[src/rtl/response_arbiter.sv]
// response_arbiter: round-robin return-path arbiter sequencing two-byte responses through a shared UART TX
module response_arbiter #(
  parameter int N_IF       = 4,
  parameter int TX_TIMEOUT = 100000,
  parameter int TMR_W      = 17
) (
  input  logic              i_Clock,
  input  logic              i_Reset,
  input  logic [N_IF-1:0]   i_Resp_Valid,
  input  logic [8*N_IF-1:0] i_Resp_Code,
  input  logic [8*N_IF-1:0] i_Resp_Data,
  output logic [N_IF-1:0]   o_Resp_Ack,
  output logic              o_Tx_Start,
  output logic [7:0]        o_Tx_Byte,
  input  logic              i_Tx_Active,
  input  logic              i_Tx_Done,
  output logic              o_Busy,
  output logic              o_Sent,
  output logic              o_Error
);
  localparam int PW = N_IF > 1 ? $clog2(N_IF) : 1;
  localparam logic [TMR_W-1:0] LIMIT = TMR_W'(TX_TIMEOUT - 1);
  typedef enum logic [2:0] {IDLE, SEND_CODE, WAIT_CODE, SEND_DATA, WAIT_DATA} state_t;
  state_t state;
  logic [PW-1:0] ptr, grant;
  logic [TMR_W-1:0] timer;
  logic [7:0] code, data;
  function automatic logic [PW-1:0] wrap(input int k);
    return PW'(k >= N_IF ? k - N_IF : k);
  endfunction
  // first pending requester at or after ptr, wrapping; scanned backwards so the nearest one wins
  always_comb begin
    grant = ptr;
    for (int i = N_IF - 1; i >= 0; i--)
      if (i_Resp_Valid[wrap(int'(ptr) + i)]) grant = wrap(int'(ptr) + i);
  end
  // arbitration and two-byte TX sequencing with per-byte done timeout; all outputs registered
  always_ff @(posedge i_Clock) begin
    if (i_Reset) begin
      state      <= IDLE;
      ptr        <= '0;
      timer      <= '0;
      code       <= '0;
      data       <= '0;
      o_Resp_Ack <= '0;
      o_Tx_Start <= 1'b0;
      o_Tx_Byte  <= 8'h00;
      o_Busy     <= 1'b0;
      o_Sent     <= 1'b0;
      o_Error    <= 1'b0;
    end else begin
      o_Resp_Ack <= '0;
      o_Tx_Start <= 1'b0;
      o_Sent     <= 1'b0;
      o_Error    <= 1'b0;
      case (state)
        IDLE:
          if (|i_Resp_Valid) begin
            code       <= i_Resp_Code[8*grant +: 8];
            data       <= i_Resp_Data[8*grant +: 8];
            o_Resp_Ack <= N_IF'(1) << grant;
            ptr        <= wrap(int'(grant) + 1);
            state      <= SEND_CODE;
            o_Busy     <= 1'b1;
          end
        SEND_CODE, SEND_DATA:
          if (!i_Tx_Active) begin
            o_Tx_Byte  <= state == SEND_CODE ? code : data;
            o_Tx_Start <= 1'b1;
            timer      <= '0;
            state      <= state == SEND_CODE ? WAIT_CODE : WAIT_DATA;
          end
        WAIT_CODE, WAIT_DATA:
          if (i_Tx_Done) begin
            o_Sent <= state == WAIT_DATA;
            o_Busy <= state == WAIT_CODE;
            state  <= state == WAIT_CODE ? SEND_DATA : IDLE;
          end else if (timer == LIMIT) begin
            o_Error <= 1'b1;
            o_Busy  <= 1'b0;
            state   <= IDLE;
          end else begin
            timer <= timer + TMR_W'(1);
          end
        default: begin
          state  <= IDLE;
          o_Busy <= 1'b0;
        end
      endcase
    end
  end
endmodule

[config.mk]
export PLATFORM = asap7
export DESIGN_NAME = response_arbiter
export DESIGN_NICKNAME = d
export VERILOG_FILES = /design/src/rtl/response_arbiter.sv
export SDC_FILE = /design/constraint.sdc
export NUM_CORES = 1
export LEC_CHECK = 0
export ABC_AREA = 1
export BUFFER_PORTS_ARGS = -buffer_cell BUFx3_ASAP7_75t_R
export CAP_MARGIN = 30
export CORE_ASPECT_RATIO = 1.2
export CORE_MARGIN = 1
export CORE_UTILIZATION = 45
export CORNER = TC
export DETAILED_ROUTE_END_ITERATION = 12
export PLACE_DENSITY = 0.67
export SYNTH_ARGS = -nofsm -noshare
export SYNTH_HDL_FRONTEND = slang
export SYNTH_SLANG_ARGS = --single-unit
[constraint.sdc]
# times in ps, capacitances in fF
create_clock -name i_Clock -period 310 [get_ports i_Clock]
set_input_delay 62 -clock i_Clock [delete_from_list [all_inputs] [get_ports i_Clock]]
set_output_delay 62 -clock i_Clock [all_outputs]
set_load 2 [all_outputs]
* After elaboration in Yosys (flattened, before gate mapping)
Index checks and enable logic that the tools add are counted.
Operators by class: reduce and logical (&&, ||, !) cells 14, eq/ne operators 10, order comparisons 9, bitwise logic cells 6, mux-type cells 35, shift operators 3, add/subtract/negate cells 10
Operator list (count):
- variable part select 32 x 6 -> 8 bit | 2
- two-way mux 17 bit | 3
- case mux 17 bit (2 select lines) | 1
- two-way mux 2 bit | 10
- adder 17 x 1 -> 17 bit, second input constant | 1
- equality test 17 bit, second input constant | 1
- two-way mux 3 bit | 5
- greater-or-equal comparator 3 bit, second input constant | 4
- < comparator 2 x 3 -> 1 bit, second input constant | 4
- subtractor 2 x 1 -> 2 bit, second input constant | 5
- two-way mux 1 bit | 9
- case mux 3 bit (3 select lines) | 1
- OR reduction 3 bit | 3
- binary-select mux 1 bit (select 2 bit) | 4
- two-way mux 8 bit | 1
- inequality test 2 bit, second input constant | 4
- adder 2 x 1 -> 3 bit, second input constant | 2
- adder 2 x 2 -> 3 bit, second input constant | 2
- equality test 3 x 2 -> 1 bit, second input constant | 2
- inverter 1 bit | 6
- AND reduction 3 bit | 2
- OR reduction 2 bit | 3
- AND reduction 2 bit | 2
- AND reduction 4 bit | 1
- 9 further kinds | 9
Storage, ports and cells: flip-flop bits (word level) 54, bits of input ports 72, word-level logic and storage cells 98

* Depth between registers and ports, before layout
depth in word-level cells 12, gate-level depth with buffers 13, mapped depth without buffers 10

* Worst setup path before layout
OpenSTA, ideal clock, no wires.
kind register to register, start point reg state[1], end point reg timer[10], stages on the path, launching flop included 12, library setup time 21.5 ps, data required time 288.5 ps, arrival time 302.9 ps, clock period less this slack 324.4 ps, path slack -14.4 ps, cell sequence DFFHQNx1 > INVx1 > AND3x1 > NOR2x1 > NOR2x1 > INVx1 > AOI21x1 > OAI21x1 > INVx1 > BUFx3 > NAND2x1 > AOI21x1
Between the ends: cells in the longest elaborated chain, start to end 4, elaborated cells between the ends (all ways) 12, classes of those cells eq/ne: 7; mux: 1; reduce/logical: 4
RTL lines:
- from (decl) | line 24 | state_t state;
- from (signal assigned) | line 71 | state <= state == SEND_CODE ? WAIT_CODE : WAIT_DATA;
- from (signal assigned) | line 77 | state <= state == WAIT_CODE ? SEND_DATA : IDLE;
- equality test 3 bit, or another cell as far along | line 56 | case (state)
- OR reduction 2 bit | line 56
- inequality test 2 bit (no source line) or nonzero test 2 bit (tied branches)
- AND reduction 4 bit (no source line)
- to (signal assigned) | line 83 | timer <= timer + TMR_W'(1);
- to (decl) | line 26 | logic [TMR_W-1:0] timer;
Parallel ways exist; a longest one is shown, timed or not. A chain may end at the register's enable or synchronous reset.

* Worst setup path after layout
start point reg ptr[0], end point reg data[5]
Between the ends: cells in the longest elaborated chain, start to end 10, elaborated cells between the ends (all ways) 28, classes of those cells add/sub: 7; order compare: 4; shift: 1; mux: 16
RTL lines:
- from (decl) | line 25 | logic [PW-1:0] ptr, grant;
- from (signal assigned) | line 62 | ptr <= wrap(int'(grant) + 1);
- adder 2 x 2 -> 3 bit | line 35 | if (i_Resp_Valid[wrap(int'(ptr) + i)]) grant = wrap(int'(ptr) + i);
- greater-or-equal comparator 3 bit or subtractor 2 x 1 -> 2 bit (tied branches) | line 29 | return PW'(k >= N_IF ? k - N_IF : k);
- two-way mux 2 bit | line 29
- binary-select mux 1 bit (select 2 bit) | line 35
- two-way mux 1 bit (not written as such) | line 35
- two-way mux 2 bit (3 in a row) | line 35
- two-way mux 2 bit * | line 35
- variable part select 32 x 6 -> 8 bit * | line 60 | data <= i_Resp_Data[8*grant +: 8];
- to (signal assigned) | line 60
- to (decl) | line 27 | logic [7:0] code, data;
Every way passes the cells marked *; elsewhere a longest branch is shown, timed or not. The select of a mux whose other input is x is not followed.

==> metrics.md <==
| Metric | Value |
|---|---|
| Violated checks | setup timing |
| M4 WL | 83 um |
| Syn Area/Cell | 0.110 um2 |
| Largest net degree at the start of global routing | 35 |
| M2 wire length | between 400 and 500 um |
| Post-Syn Area | ~60 um2 |
| Data required, critical path | around 370 ps |
| Non-Filler Instances | around 740 |
| First-pass GRT wire length | between 1.5 and 2 mm |
| Hold Crit Class | in2reg |
| Most common cell after layout, fill and taps aside | INVx1 |
| Cell count after placement | slightly above 700 |
| CP Class | reg2reg |
| Sequential share of the synthesized area | 0.264 |
| Worst-skew pair later-pin latency | about 60 ps |
| Critical Path Start Type | flip-flop |
| Leakage power | around 61 nW |
| Syn Inst Count | between 500 and 600 |
| Core footprint | approximately 130 um2 |
| Top-Level Pins | slightly below 90 |
| Crit end category | flip-flop |
| DP HPWL | ~950 um |
| CTS tree | built |
| Critical path peak fanout | 18 |
| Vias | approximately 4,400 |
| # setup viols final | 15 |
| Remaining DRCs | 0 |
| First-pass DRT Iterations | 3 |
| Fmax | 3160 MHz |
| H-tree levels | 2 |
| Outcome | complete, but fails checks |
| Worst Path Arrival | approximately 370 ps |
| Post-route clock period utilization | 1.02 |
| Worst Hold Margin | ~19 ps |
| Place WS | -4.15 ps |
| Max-slew headroom | 0.729 |
| Share of post-route cells with drive strength above 1 | 0.259 |
| Fill cells | between 700 and 800 |
| Longest Clk Path Bufs | 2 |
| Maxcap violations | 0 |
| YS warnings | 1 |
| Die area | between 150 and 200 um2 |
| Post-layout min period | about 320 ps |
| Nets | about 700 |
| Fin. Hold Viols | 0 |
| Routability cong. | about 0.54 |
| Worst vdd ir | between 8 and 9 mV |
| P&R area growth vs syn | 21.8% |
| Syn Nets | around 600 |
| FP Rows | 46 |
| Number of diodes | 0 |
| Slew @ Worst Pin | 86.6 ps |
| Top Layer Used | M5 |
| Number of clock sinks | 54 |
| Drt initial violations | 57 |
| Count of pins over their slew limit | 0 |
| FF+latch count, synth | 54 |
| GRT Total Usage | 0.0831 |
| Library cell used as clock root buffer | BUFx4 |
| Number of global-route vias before repair | ~4,500 |
| Die X | 12.5 um |
| Hold_buf cts | 0 |
| Most frequent cells in the layout | 117 x INVx1, 111 x BUFx3, 104 x AOI21x1 |
| Final WL | roughly 1.2 mm |
| Die span in y | ~15 um |
| PortBufs | 87 |
| Synth unique cells | 25 |
| Setup TNS | -56.6 ps |
| Post-layout util | 0.558 |
| Pwr Density | between 20,000 and 25,000 nW/um2 |
| Final worst slack | -6.57 ps |
| Antenna-violating nets left | 0 |
| Clk pin slew, worst setup/hold paths | between 30 and 40 ps |
| RSZ-0062 raised after global routing | true |
| M3 routed WL | 606 um |
| Total gr overflow | 0 |
| Initial core utilization | 0.458 |
| TritonCTS buffer count | 5 |
| Fin Clk Skew | between 4 and 5 ps |
| Drt wl/cell | 1.57 um |
| Vias per cell | between 5 and 6 |
-- synthesized netlist by cell type --
master / instances / share of area
AND5x1: 3 / 0.0059
NAND2x1: 50 / 0.073
OR3x1: 5 / 0.0073
BUFx4f: 1 / 0.0020
XNOR2x2: 1 / 0.0027
OAI21x1: 23 / 0.045
AO22x1: 8 / 0.018
INVx2: 2 / 0.0020
AO21x1: 32 / 0.047
AND4x1: 1 / 0.0017
OAI22x1: 1 / 0.0024
BUFx3: 6 / 0.0088
NOR2x1: 44 / 0.065
XOR2x2: 8 / 0.022
BUFx6f: 4 / 0.0098
NAND3x1: 20 / 0.054
AND3x1: 20 / 0.029
OA21x2: 10 / 0.017
OR2x2: 2 / 0.0029
AOI21x1: 104 / 0.20
BUFx4: 1 / 0.0017
INVx1: 119 / 0.087
AND2x2: 6 / 0.0088
DFFHQNx1: 54 / 0.26
BUFx2: 16 / 0.020
-- what timing repair did --
| item | 4_1_cts | 5_1_grt |
|---|---|---|
| gates cloned | 3 | 0 |
| setup endpoints to repair | 24 | 33 |
| resized for setup | 9 | 2 |
| setup buffers | 1 | 1 |
| pin swaps | 0 | 2 |
-- sequential cells by signal (all words and copies together), names as in the netlist --
| register | cells |
|---|---|
| code | 8 |
| data | 8 |
| o_Busy | 1 |
| o_Error | 1 |
| o_Resp_Ack | 4 |
| o_Sent | 1 |
| o_Tx_Byte | 8 |
| o_Tx_Start | 1 |
| ptr | 2 |
| state | 3 |
| timer | 17 |
-- cell type report --
type	instances	area [um2]	share of cell area
flip-flops and latches	54	15.7	0.217
repair buffers	124	11.8	0.162
well taps	92	2.68	0.0369
clock inverters	1	0.0729	0.00100
multi-input cells	338	36.3	0.500
clock buffers	6	0.627	0.00863
inverters	121	5.41	0.0745
-- path summary, 6_finish.rpt --
path                            depth (start not counted)                    to  slack [ps]            startpoint
worst max register to register                         10  data[5]$_SDFFE_PP0P_          -7   ptr[0]$_SDFFE_PP0P_
worst max-delay path                                   10  data[5]$_SDFFE_PP0P_          -7   ptr[0]$_SDFFE_PP0P_
worst min-delay path                                    2     o_Sent$_SDFF_PP0_          19             i_Tx_Done
worst min register to register                          2  code[6]$_SDFFE_PP0P_          64  code[6]$_SDFFE_PP0P_
-- per-layer routing --
metal  vias up  track usage
M4          42       0.0266
M6           0            0
M1        1921            -
M7           -            0
M2        2268        0.172
M3         162        0.176
M5           0       0.0285
-- critical path, stage by stage, from the launching register on --
cell and delay (ps):
DFFHQNx1 59, BUFx6f 27, XOR2x2 43, NOR2x1 21
AOI21x1 18, AOI21x1 17, XOR2x2 46, BUFx12f 24
NOR2x1 18, OAI21x1 17, AOI21x1 12
-- metrics by stage --
stage                     total power, mW  cell area, um2
after floorplan                      1.20            60.1
after global placement               1.34            71.1
after detailed placement             1.35            71.1
after CTS                            1.49            72.4
after global routing                 1.55            72.6
final                                1.48            72.6
-- where the power goes --
| part | leakage (nW) | switching (mW) | internal (mW) |
|---|---|---|---|
| sequential | 12.0 | 0.0253 | 0.290 |
| clock | 0.810 | 0.0645 | 0.0368 |
| combinational | 47.9 | 0.632 | 0.431 |
-- cell families after synthesis --
family	count (synthesis)	share of synthesized area
DFF	54	0.264
and+or+nand+nor	151	0.248
buffers and inverters	149	0.131
AOI/OAI and AO/OA	178	0.333
xor gates and xnor gates	9	0.0242
No activity file was read; power rests on OpenSTA's default activity.
